## src/rtl/fw_sched_if.sv

```systemverilog
// fw_sched handshake bundle: start/config, tile fetcher, source beats,
// kernel controls and the optional perf counters.
interface fw_sched_if #(
  parameter int NBW = 8
) ();
  logic           start;
  logic [NBW-1:0] cfg_nb;
  logic           busy;
  logic           done;
  logic           tile_req;
  logic [NBW-1:0] tile_i;
  logic [NBW-1:0] tile_j;
  logic [NBW-1:0] tile_k;
  logic           tile_ack;
  logic           src_valid;
  logic           src_ready;
  logic           fw_enable;
  logic           fw_inhibit;
  logic [1:0]     fw_phase;
  logic           fw_in_valid;
  logic           fw_out_valid;
  logic           err;
  logic [31:0]    perf_drain;
  logic [31:0]    perf_stall;

  modport master (
    output start, cfg_nb, tile_ack, src_valid, fw_out_valid,
    input  busy, done, tile_req, tile_i, tile_j, tile_k,
    input  src_ready, fw_enable, fw_inhibit, fw_phase,
    input  fw_in_valid, err, perf_drain, perf_stall
  );

  modport slave (
    input  start, cfg_nb, tile_ack, src_valid, fw_out_valid,
    output busy, done, tile_req, tile_i, tile_j, tile_k,
    output src_ready, fw_enable, fw_inhibit, fw_phase,
    output fw_in_valid, err, perf_drain, perf_stall
  );
endinterface

```

## src/rtl/fw_sched.sv

```systemverilog
// Blocked Floyd-Warshall round scheduler driving tile fetch and the fw kernel.
// Optional DRAIN/stall perf counters enabled by FW_SCHED_PERF_EN.
module fw_sched #(
  parameter int NBW        = 8,
  parameter int TILE_BEATS = 16,
  parameter int OCW        = 6
) (
  input logic       clk_i,
  input logic       rst_i,
  fw_sched_if.slave sched_io
);
  localparam int BW = (TILE_BEATS > 1) ? $clog2(TILE_BEATS) : 1;
  localparam logic [BW-1:0] LAST = BW'(TILE_BEATS - 1);

  typedef enum logic [2:0] {
    S_IDLE, S_ISSUE, S_STREAM, S_DRAIN, S_FIN
  } state_e;

  state_e         state_q, state_d;
  logic [NBW-1:0] nb_q, nb_d;
  logic [NBW-1:0] k_q, k_d;
  logic [NBW-1:0] i_q, i_d;
  logic [NBW-1:0] j_q, j_d;
  logic [1:0]     ph_q, ph_d;
  logic [BW-1:0]  beat_q, beat_d;
  logic [OCW-1:0] out_q, out_d;
  logic           err_q, err_d;

  logic           in_v;
  logic           has_nxt;
  logic [NBW-1:0] nx_i, nx_j;
  logic [NBW-1:0] first;
  logic [NBW:0]   k_w, nb_w, ni_w, nj_w, kn_w;

  // Next index on the non-k axis: step by one, hopping over k.
  function automatic logic [NBW:0] skip_k(
    input logic [NBW:0] x,
    input logic [NBW:0] k
  );
    logic [NBW:0] y;
    y = x + 1'b1;
    if (y == k) y = y + 1'b1;
    return y;
  endfunction

  assign k_w   = {1'b0, k_q};
  assign nb_w  = {1'b0, nb_q};
  assign kn_w  = k_w + 1'b1;
  assign first = (k_q == '0) ? NBW'(1) : '0;
  assign ni_w  = skip_k({1'b0, i_q}, k_w);
  assign nj_w  = skip_k({1'b0, j_q}, k_w);

  always_comb begin
    has_nxt = 1'b0;
    nx_i    = i_q;
    nx_j    = j_q;
    case (ph_q)
      2'd1: begin
        if (i_q == k_q) begin
          has_nxt = 1'b1;
          if (nj_w < nb_w) begin
            nx_j = nj_w[NBW-1:0];
          end else begin
            nx_i = first;
            nx_j = k_q;
          end
        end else if (ni_w < nb_w) begin
          has_nxt = 1'b1;
          nx_i    = ni_w[NBW-1:0];
        end
      end
      2'd2: begin
        if (nj_w < nb_w) begin
          has_nxt = 1'b1;
          nx_j    = nj_w[NBW-1:0];
        end else if (ni_w < nb_w) begin
          has_nxt = 1'b1;
          nx_i    = ni_w[NBW-1:0];
          nx_j    = first;
        end
      end
      default: ;
    endcase
  end

  assign in_v = sched_io.src_valid && (state_q == S_STREAM);

  always_comb begin
    out_d = out_q;
    err_d = err_q;
    case ({in_v, sched_io.fw_out_valid})
      2'b10: out_d = out_q + 1'b1;
      2'b01: begin
        if (out_q == '0) err_d = 1'b1;
        else out_d = out_q - 1'b1;
      end
      default: ;
    endcase
  end

  always_comb begin
    state_d = state_q;
    nb_d    = nb_q;
    k_d     = k_q;
    i_d     = i_q;
    j_d     = j_q;
    ph_d    = ph_q;
    beat_d  = beat_q;
    case (state_q)
      S_IDLE: begin
        if (sched_io.start) begin
          if (sched_io.cfg_nb == '0) begin
            state_d = S_FIN;
          end else begin
            state_d = S_ISSUE;
            nb_d    = sched_io.cfg_nb;
            k_d     = '0;
            i_d     = '0;
            j_d     = '0;
            ph_d    = 2'd0;
          end
        end
      end
      S_ISSUE: begin
        if (sched_io.tile_ack) begin
          state_d = S_STREAM;
          beat_d  = '0;
        end
      end
      S_STREAM: begin
        if (sched_io.src_valid) begin
          beat_d = beat_q + 1'b1;
          if (beat_q == LAST) begin
            if (has_nxt) begin
              state_d = S_ISSUE;
              i_d     = nx_i;
              j_d     = nx_j;
            end else begin
              state_d = S_DRAIN;
            end
          end
        end
      end
      S_DRAIN: begin
        // Leave as the last result retires; empty phases fall through.
        if (out_d == '0) begin
          state_d = S_ISSUE;
          if (ph_q == 2'd0 && nb_q > NBW'(1)) begin
            ph_d = 2'd1;
            i_d  = k_q;
            j_d  = first;
          end else if (ph_q == 2'd1) begin
            ph_d = 2'd2;
            i_d  = first;
            j_d  = first;
          end else if (kn_w < nb_w) begin
            ph_d = 2'd0;
            k_d  = kn_w[NBW-1:0];
            i_d  = kn_w[NBW-1:0];
            j_d  = kn_w[NBW-1:0];
          end else begin
            state_d = S_FIN;
          end
        end
      end
      S_FIN:   state_d = S_IDLE;
      default: state_d = S_IDLE;
    endcase
  end

  always_ff @(posedge clk_i or posedge rst_i) begin
    if (rst_i) begin
      state_q <= S_IDLE;
      nb_q    <= '0;
      k_q     <= '0;
      i_q     <= '0;
      j_q     <= '0;
      ph_q    <= 2'd0;
      beat_q  <= '0;
      out_q   <= '0;
      err_q   <= 1'b0;
    end else begin
      state_q <= state_d;
      nb_q    <= nb_d;
      k_q     <= k_d;
      i_q     <= i_d;
      j_q     <= j_d;
      ph_q    <= ph_d;
      beat_q  <= beat_d;
      out_q   <= out_d;
      err_q   <= err_d;
    end
  end

  assign sched_io.busy        = (state_q == S_ISSUE) ||
                                (state_q == S_STREAM) ||
                                (state_q == S_DRAIN);
  assign sched_io.done        = (state_q == S_FIN);
  assign sched_io.tile_req    = (state_q == S_ISSUE);
  assign sched_io.tile_i      = i_q;
  assign sched_io.tile_j      = j_q;
  assign sched_io.tile_k      = k_q;
  assign sched_io.src_ready   = (state_q == S_STREAM);
  assign sched_io.fw_enable   = (state_q == S_STREAM) ||
                                (state_q == S_DRAIN);
  assign sched_io.fw_inhibit  = (state_q != S_STREAM);
  assign sched_io.fw_phase    = ph_q;
  assign sched_io.fw_in_valid = in_v;
  assign sched_io.err         = err_q;

`ifdef FW_SCHED_PERF_EN
  logic [31:0] drain_q, stall_q;

  always_ff @(posedge clk_i or posedge rst_i) begin
    if (rst_i) begin
      drain_q <= '0;
      stall_q <= '0;
    end else if (state_q == S_IDLE && sched_io.start) begin
      drain_q <= '0;
      stall_q <= '0;
    end else begin
      if (state_q == S_DRAIN && drain_q != '1)
        drain_q <= drain_q + 1'b1;
      if (state_q == S_STREAM && !sched_io.src_valid &&
          stall_q != '1)
        stall_q <= stall_q + 1'b1;
    end
  end

  assign sched_io.perf_drain = drain_q;
  assign sched_io.perf_stall = stall_q;
`else
  assign sched_io.perf_drain = '0;
  assign sched_io.perf_stall = '0;
`endif
endmodule

```

## src/flat_wrapper.sv

```systemverilog
// flat-port wrapper written by rule: the top's interface ports become plain ports
module fw_sched_flat 
#(
  parameter int NBW        = 8,
  parameter int TILE_BEATS = 16,
  parameter int OCW        = 6
)
  (clk_i, rst_i, sched_io_start, sched_io_cfg_nb, sched_io_tile_ack, sched_io_src_valid, sched_io_fw_out_valid, sched_io_busy, sched_io_done, sched_io_tile_req, sched_io_tile_i, sched_io_tile_j, sched_io_tile_k, sched_io_src_ready, sched_io_fw_enable, sched_io_fw_inhibit, sched_io_fw_phase, sched_io_fw_in_valid, sched_io_err, sched_io_perf_drain, sched_io_perf_stall);
  fw_sched_if #(.NBW(NBW)) sched_io_i ();
  input logic clk_i;
  input logic rst_i;
  input wire logic [$bits(sched_io_i.start)-1:0] sched_io_start;
  input wire logic [$bits(sched_io_i.cfg_nb)-1:0] sched_io_cfg_nb;
  input wire logic [$bits(sched_io_i.tile_ack)-1:0] sched_io_tile_ack;
  input wire logic [$bits(sched_io_i.src_valid)-1:0] sched_io_src_valid;
  input wire logic [$bits(sched_io_i.fw_out_valid)-1:0] sched_io_fw_out_valid;
  output wire logic [$bits(sched_io_i.busy)-1:0] sched_io_busy;
  output wire logic [$bits(sched_io_i.done)-1:0] sched_io_done;
  output wire logic [$bits(sched_io_i.tile_req)-1:0] sched_io_tile_req;
  output wire logic [$bits(sched_io_i.tile_i)-1:0] sched_io_tile_i;
  output wire logic [$bits(sched_io_i.tile_j)-1:0] sched_io_tile_j;
  output wire logic [$bits(sched_io_i.tile_k)-1:0] sched_io_tile_k;
  output wire logic [$bits(sched_io_i.src_ready)-1:0] sched_io_src_ready;
  output wire logic [$bits(sched_io_i.fw_enable)-1:0] sched_io_fw_enable;
  output wire logic [$bits(sched_io_i.fw_inhibit)-1:0] sched_io_fw_inhibit;
  output wire logic [$bits(sched_io_i.fw_phase)-1:0] sched_io_fw_phase;
  output wire logic [$bits(sched_io_i.fw_in_valid)-1:0] sched_io_fw_in_valid;
  output wire logic [$bits(sched_io_i.err)-1:0] sched_io_err;
  output wire logic [$bits(sched_io_i.perf_drain)-1:0] sched_io_perf_drain;
  output wire logic [$bits(sched_io_i.perf_stall)-1:0] sched_io_perf_stall;
  assign sched_io_i.start = sched_io_start;
  assign sched_io_i.cfg_nb = sched_io_cfg_nb;
  assign sched_io_i.tile_ack = sched_io_tile_ack;
  assign sched_io_i.src_valid = sched_io_src_valid;
  assign sched_io_i.fw_out_valid = sched_io_fw_out_valid;
  assign sched_io_busy = sched_io_i.busy;
  assign sched_io_done = sched_io_i.done;
  assign sched_io_tile_req = sched_io_i.tile_req;
  assign sched_io_tile_i = sched_io_i.tile_i;
  assign sched_io_tile_j = sched_io_i.tile_j;
  assign sched_io_tile_k = sched_io_i.tile_k;
  assign sched_io_src_ready = sched_io_i.src_ready;
  assign sched_io_fw_enable = sched_io_i.fw_enable;
  assign sched_io_fw_inhibit = sched_io_i.fw_inhibit;
  assign sched_io_fw_phase = sched_io_i.fw_phase;
  assign sched_io_fw_in_valid = sched_io_i.fw_in_valid;
  assign sched_io_err = sched_io_i.err;
  assign sched_io_perf_drain = sched_io_i.perf_drain;
  assign sched_io_perf_stall = sched_io_i.perf_stall;
  fw_sched #(.NBW(NBW), .TILE_BEATS(TILE_BEATS), .OCW(OCW)) u_core (.clk_i(clk_i), .rst_i(rst_i), .sched_io(sched_io_i));
endmodule
```

## config.mk

```make
export PLATFORM = ihp-sg13g2
export DESIGN_NAME = fw_sched_flat
export DESIGN_NICKNAME = d
export VERILOG_FILES = /design/src/rtl/fw_sched_if.sv /design/src/rtl/fw_sched.sv /design/src/flat_wrapper.sv
export SDC_FILE = /design/constraint.sdc
export NUM_CORES = 1
export LEC_CHECK = 0
export ABC_CLOCK_PERIOD_IN_PS = 2760
export BUFFER_PORTS_ARGS = -buffer_cell sg13g2_buf_2
export CAP_MARGIN = 5
export CORE_MARGIN = 25
export CORE_UTILIZATION = 59
export DETAILED_ROUTE_END_ITERATION = 12
export GPL_TIMING_DRIVEN = 0
export PLACE_DENSITY = 0.83
export SYNTH_ARGS = -nofsm -noshare
export SYNTH_HDL_FRONTEND = slang
export SYNTH_SLANG_ARGS = --single-unit
```

## constraint.sdc

```tcl
create_clock -name clk_i -period 2.76 [get_ports clk_i]
set_input_delay 0.138 -clock clk_i [delete_from_list [all_inputs] [get_ports clk_i]]
set_output_delay 0.138 -clock clk_i [all_outputs]
set_load 0.1 [all_outputs]
```

==> results of run 1 <==
==> placed cells by master, fill, tap and decap left out, drive strengths merged, types with 15 or more instances in the layout <==
master / netlist / routed
o21ai: 85 / 85
mux2: 22 / 22
nand2: 72 / 72
a21oi: 69 / 69
dfrbpq: 48 / 48
buf: 138 / 284
a21o: 21 / 21
inv: 40 / 40
tielo: 1 / 64
nor3: 32 / 32
xnor2: 15 / 15
a221oi: 27 / 27
and2: 18 / 18
a22oi: 22 / 22
nand4: 15 / 15
nor2b: 32 / 32
nor2: 60 / 60
nand3: 30 / 30
==> stage by stage <==
stage	instance area, um^2	setup TNS (ns)	setup slack (ns)
2_1_floorplan	10250	0	0.05128
3_3_place_gp	10670	0	0.03039
3_5_place_dp	11020	-3.410	-0.3000
4_1_cts	11310	0	0.01444
5_1_grt	11700	-0.4475	-0.06375
6_report	11700	0	0.05425
==> cells by family (layout without fill, tap and decap cells) <==
| kind of cell | count (synthesis) | after routing |
|---|---|---|
| AND/OR/NAND/NOR | 328 | 328 |
| AO/OA/AOI/OAI | 224 | 224 |
| buffers and inverters | 178 | 324 |
| flip-flops | 48 | 48 |
| XOR/XNOR | 23 | 23 |
| multiplexers | 22 | 22 |
| other | 1 | 64 |
==> Yosys cell counts <==
| cell | number |
|---|---|
| buf_2 | 18 |
| a21o_1 | 21 |
| dfrbpq_1 | 48 |
| and3_1 | 6 |
| nand3_1 | 30 |
| nor4_1 | 10 |
| nor4_2 | 2 |
| nor3_1 | 31 |
| a22oi_1 | 22 |
| buf_8 | 7 |
| inv_1 | 40 |
| nor2_1 | 59 |
| nor2_2 | 1 |
| and4_1 | 11 |
| nor2b_1 | 31 |
| nand2_1 | 71 |
| or3_1 | 6 |
| buf_1 | 105 |
| nand3b_1 | 4 |
| mux2_1 | 22 |
| nand4_1 | 15 |
| nand2b_1 | 14 |
| and2_1 | 18 |
| buf_4 | 8 |
| nand2_2 | 1 |
| a21oi_2 | 4 |
| or2_1 | 13 |
| a21oi_1 | 65 |
| nor3_2 | 1 |
| o21ai_1 | 85 |
| a221oi_1 | 27 |
| xnor2_1 | 15 |
| tielo | 1 |
| nor2b_2 | 1 |
| xor2_1 | 8 |
| or4_1 | 3 |
==> worst reg2reg max path, stage by stage (launching register included) <==
cell and delay (ns):
dfrbpq_2 0.21, buf_8 0.07, buf_8 0.07, and4_1 0.15, buf_8 0.08, mux2_1 0.15, a221oi_1 0.14, buf_2 0.14
nand3_1 0.10, buf_4 0.12, mux2_1 0.14, and4_1 0.19, a22oi_1 0.09, nand4_1 0.10, nand2_2 0.08, o21ai_1 0.15
buf_4 0.15, buf_4 0.12, a21o_1 0.10, buf_8 0.09, mux2_1 0.15
==> worst paths after layout <==
| check | to | slack, ns | from |
|---|---|---|---|
| max | u_core.sched_io.tile_i[4] | 0.05 | u_core.sched_io.tile_j[2] |
| max in group asynchronous | u_core.out_q[3] | 1.61 | rst_i |
| min | u_core.nb_q[3] | 0.05 | sched_io_cfg_nb[3] |
| min in group asynchronous | u_core.sched_io.tile_k[5] | 0.28 | rst_i |
| min reg2reg | u_core.beat_q[3] | 0.31 | u_core.beat_q[3] |
| max reg2reg | u_core.sched_io.tile_i[4] | 0.05 | u_core.sched_io.tile_j[2] |
==> report_power, final <==
part / switching, W / total (W) / internal, W
registers: 0.0000548 / 0.00123 / 0.00118
logic: 0.00177 / 0.00260 / 0.000829
clock network: 0.000194 / 0.000343 / 0.000149
==> registers in the layout, indices dropped and copies added, names as in the netlist <==
name	flops
u_core.sched_io.fw_phase	2
u_core.sched_io.tile_j	8
u_core.out_q	6
u_core.sched_io.tile_i	8
u_core.beat_q	4
u_core.sched_io.tile_k	8
u_core.nb_q	8
u_core.state_q	3
u_core.sched_io.err	1
==> layer usage <==
layer | share of wire | global-route usage | wire length [um]
Metal2 | 0.45 | 0.2709 | 12320
Metal3 | 0.43 | 0.1729 | 11780
Metal4 | 0.12 | 0.01844 | 3387
Metal5 | 0.0043 | 0 | 120
==> layout make-up <==
type                       count  share of cell area
multi-input combinational    597              0.5207
sequential                    48              0.2016
buffer                       136              0.1056
timing repair buffer         132             0.09757
tie                           64             0.03971
inverter                      40             0.01923
clock buffer                  16             0.01551
==> timing repair <==
action,CTS,global route
endpoints found under the setup margin,16,24
pin swaps,7,24
setup buffers,11,27
resized for setup,11,39
==> impl_metrics.ini, run 1 <==
[setup_path]
cpMostUsedCell = buf_8
worstPathBufferInverterCount = 8
reg2reg_depth = 20
crit_chain = buf_8 > buf_8 > and4_1 > buf_8 > mux2_1 > a221oi_1 > buf_2 > nand3_1 > buf_4 > mux2_1 > and4_1 > a22oi_1 > nand4_1 > nand2_2 > o21ai_1 > buf_4 > buf_4 > a21o_1 > buf_8 > mux2_1
worstPathRequired_ns = 2.90
worstPathArrival_ns = 2.84
end_kind = register
cp_slowest_cell = dfrbpq_2
path_delay_family = buffers and inverters
criticalPathCategory = reg2reg
cp_num_cells = 20
start_kind = register
critPathMaxFanout = 8
max_stage_delay_ns = 0.21

[job]
max-cap-violations = 0

[sta]
finalHoldViolCount = 0
setup_viol_count_final = 0
drv_fanout = 0
max-slew-margin-rel = 0.8572
max_freq_mhz = 369.6
tightest_slew_ns = 0.3580
min_period_over_period = 0.9803
holdWs_ns = 0.05193
rsz0062_at_grt = true
fin_skew_ns = 0.01053
slew_violations = 0
period_minus_slack_ns = 2.706

[clock_network]
cts_buffer_depth = 2
cts_hold_buf = 0
cts-htree-levels = 3
cts_tree = built
clk_pin_slew_ns = 0.06
clk_latency_ns = 0.25
cts.sinks = 48
cts_inserted_buffers = 9
root_buffer = buf_4

[final_layout]
areaGrowthSynthToFinish_pct = 19.45
stdcell_count = 1033
antenna_cells = 0
final_util = 0.7317
multi_input_area_um2 = 6091
regArea_um2 = 2359
drive_gt1_frac = 0.1355
nets = 1042
nFillCells = 790

[floorplan]
die_area_um2 = 31980
tap-cell-count = 0
die_h_um = 178.8
num_rows = 33
ios = 112
start_util = 0.6125
fp.coreArea_um2 = 15990
die_x_um = 178.8

[synthesis]
synth_cells = 824
syn_avg_cell_area_um2 = 11.88
synth-seq-cells = 48
yosysWarnings = 1
synth_compound_area_frac = 0.2365
yosys.area.top_type = dfrbpq_1
synth_area_leaders = dfrbpq_1 24%, o21ai_1 7.9%, buf_1 7.8%, a21oi_1 6.0%, nand2_1 5.3%
syn_area_um2 = 9792
ys_seq_area_frac = 0.2402
synth_mux_area_frac = 0.04077
synth_comb_area_leader = simple AND/OR/NAND/NOR gates
synth_top_area_frac = 0.2402
yosysUniqueCellTypes = 36
synth_xor_area_frac = 0.03410
yosys.area_share.simple = 0.3022

[grt]
grt_pass1_wl_um = 40900
grt_max_degree = 9
grt_pass1_vias = 6131
grt_usage = 0.1123
antenna_found_initial = 0
overflow = 0

[min_path]
worst_hold_path_type = in2reg
min_delay_path_depth = 3

[routing]
post_drt_wl_per_cell_um = 26.72
drt.antenna.violating_nets = 0
routed_wl_um = 27610
drtPass1Iterations = 5
route.detailed.drc = 0
viasPerCell = 6.588
drtIter0Drc = 868
via_count = 6805

[outcome]
status = completed

[pwr]
power_density_nw_per_um2 = 356.9
power_w = 0.004174
ir_worst_vdd_mv = 4.768
leakagePower_nw = 332.4

[place]
numPortBuffers = 46
detailed_place_hpwl_um = 22170
dp.cells = 981
routabilityCongestion = 0.5954
Note: power is estimated with default switching activity, not from simulation.
==> run 2: changes to the inputs <==
--- a/config.mk
+++ b/config.mk
@@ -8,6 +8,7 @@
 export ABC_CLOCK_PERIOD_IN_PS = 2760
 export BUFFER_PORTS_ARGS = -buffer_cell sg13g2_buf_2
 export CAP_MARGIN = 5
+export CORE_ASPECT_RATIO = 2
 export CORE_MARGIN = 25
 export CORE_UTILIZATION = 59
 export DETAILED_ROUTE_END_ITERATION = 12
==> run 2 against run 1 <==
  * Fmax is 1.1% higher
  * Clock power is 34% higher
  * Sequential share of layout area is 0.34 points lower
  * Sequential power hardly changed
  * Total power is 5.0% higher
  * Largest cell class unchanged
  * Via count is 2.4% higher
==> impl_metrics.ini, run 2 (synthesized netlist as in run 1, its figures left out) <==
[floorplan]
die_area_um2 = 32760
start_util = 0.6108
fp.coreArea_um2 = 16030
die_h_um = 232.2
ios = 112
num_rows = 47
die_x_um = 141.1
tap-cell-count = 0

[sta]
fin_skew_ns = 0.005220
tightest_slew_ns = 0.3481
slew_violations = 0
period_minus_slack_ns = 2.677
drv_fanout = 0
setup_viol_count_final = 0
max-slew-margin-rel = 0.8612
max_freq_mhz = 373.6
min_period_over_period = 0.9697
finalHoldViolCount = 0

[setup_path]
start_kind = register
critPathMaxFanout = 8
criticalPathCategory = reg2reg
worstPathArrival_ns = 2.70
end_kind = register
worstPathRequired_ns = 2.78

[routing]
drtIter0Drc = 752
drt.antenna.violating_nets = 0
routed_wl_um = 29650
drtPass1Iterations = 5
via_count = 6967
viasPerCell = 6.673
route.detailed.drc = 0
post_drt_wl_per_cell_um = 28.40

[grt]
grt_usage = 0.1205
grt_pass1_vias = 6124
overflow = 0
grt_max_degree = 9
antenna_found_initial = 0
grt_pass1_wl_um = 43440

[job]
max-cap-violations = 0

[pwr]
power_w = 0.004384
ir_worst_vdd_mv = 4.482
power_density_nw_per_um2 = 367.8
leakagePower_nw = 329.8

[final_layout]
layout_commonest_cell = buf_1
final_util = 0.7434
multi_input_area_um2 = 6124
mostFrequentLayoutCells = 188 x buf_1, 85 x o21ai_1, 75 x buf_2, 67 x nand2_1, 64 x tielo
antenna_cells = 0
regArea_um2 = 2362
nets = 1053
drive_gt1_frac = 0.1418
areaGrowthSynthToFinish_pct = 21.72
nFillCells = 764

[outcome]
status = completed

[clock_network]
clk_latency_ns = 0.18
cts-htree-levels = 3
root_buffer = buf_8
cts_tree = built
clk_pin_slew_ns = 0.03
cts.sinks = 48
cts_inserted_buffers = 9
cts_buffer_depth = 2

[place]
routabilityCongestion = 0.5626
detailed_place_hpwl_um = 23580
numPortBuffers = 46

[min_path]
worst_hold_path_type = in2reg
[run 2: changes by cell type in the layout (fill, tap and decap cells not counted), sizes merged]
cell	delta
buf	+11
[run 2: final timing paths]
| kind | slack (ns) | startpoint | to | depth (start not counted) |
|---|---|---|---|---|
| worst max-delay path | 0.08 | u_core.sched_io.tile_i[4] | u_core.sched_io.tile_i[0] | 17 |
| worst min-delay path | 0.12 | sched_io_cfg_nb[4] | u_core.nb_q[4] | 3 |
| worst max register to register | 0.08 | u_core.sched_io.tile_i[4] | u_core.sched_io.tile_i[0] | 17 |
| worst min register to register | 0.31 | u_core.beat_q[3] | u_core.beat_q[3] | 1 |
| max in group asynchronous | 1.74 | rst_i | u_core.nb_q[1] | 5 |
| min in group asynchronous | 0.37 | rst_i | u_core.sched_io.tile_k[6] | 3 |
[run 2: worst max-delay path: stages, from the launching register on]
cell      delay [ns]
dfrbpq_2        0.19
buf_8           0.07
buf_8           0.08
xor2_1          0.19
and3_1          0.18
a221oi_1        0.13
or4_1           0.23
buf_8           0.10
mux2_1          0.14
a221oi_1        0.17
a221oi_1        0.16
nor4_2          0.14
buf_2           0.15
a21oi_2         0.05
nand2b_2        0.15
a21o_1          0.15
buf_8           0.09
o21ai_1         0.15
[run 2: final cells by class]
| type | count | share of cell area |
|---|---|---|
| clock buffer | 16 | 0.02207 |
| inverter | 40 | 0.01918 |
| sequential | 48 | 0.1982 |
| timing repair buffer | 144 | 0.1078 |
| tie | 64 | 0.03897 |
| multi-input combinational | 597 | 0.5138 |
| buffer | 135 | 0.1000 |
[run 2: routing by layer]
layer	track usage	routed length, um
Metal3	0.1448	10270
Metal4	0.03991	5494
Metal5	0	85
Metal2	0.3212	13800
[run 2: stage by stage]
stage / hold WS, ns / std cells / instance area (um^2) / TNS (ns) / worst slack [ns]
2_1_floorplan: 0.2336 / 887 / 10250 / 0 / 0.05128
3_3_place_gp: 0.2875 / 933 / 10670 / -0.01503 / -0.01503
3_5_place_dp: 0.3006 / 981 / 11020 / -3.163 / -0.3179
4_1_cts: 0.1041 / 1020 / 11530 / 0 / 0.006151
5_1_grt: 0.1055 / 1044 / 11920 / -0.02093 / -0.008953
6_report: 0.1238 / 1044 / 11920 / 0 / 0.08349
[run 2: where the power goes]
part,total [W],switching (W),internal [W]
Combinational,0.00268,0.00184,0.000842
Sequential,0.00124,0.0000587,0.00119
Clock,0.000461,0.000192,0.000269
Total,0.00438,0.00209,0.00230
[run 2: repair_timing]
item	CTS	global route
setup buffers	23	27
pin swaps	7	29
hold buffers	0	0
gates cloned	0	0
hold endpoints to repair	0	0
setup endpoints to repair	16	23
resized for setup	20	41
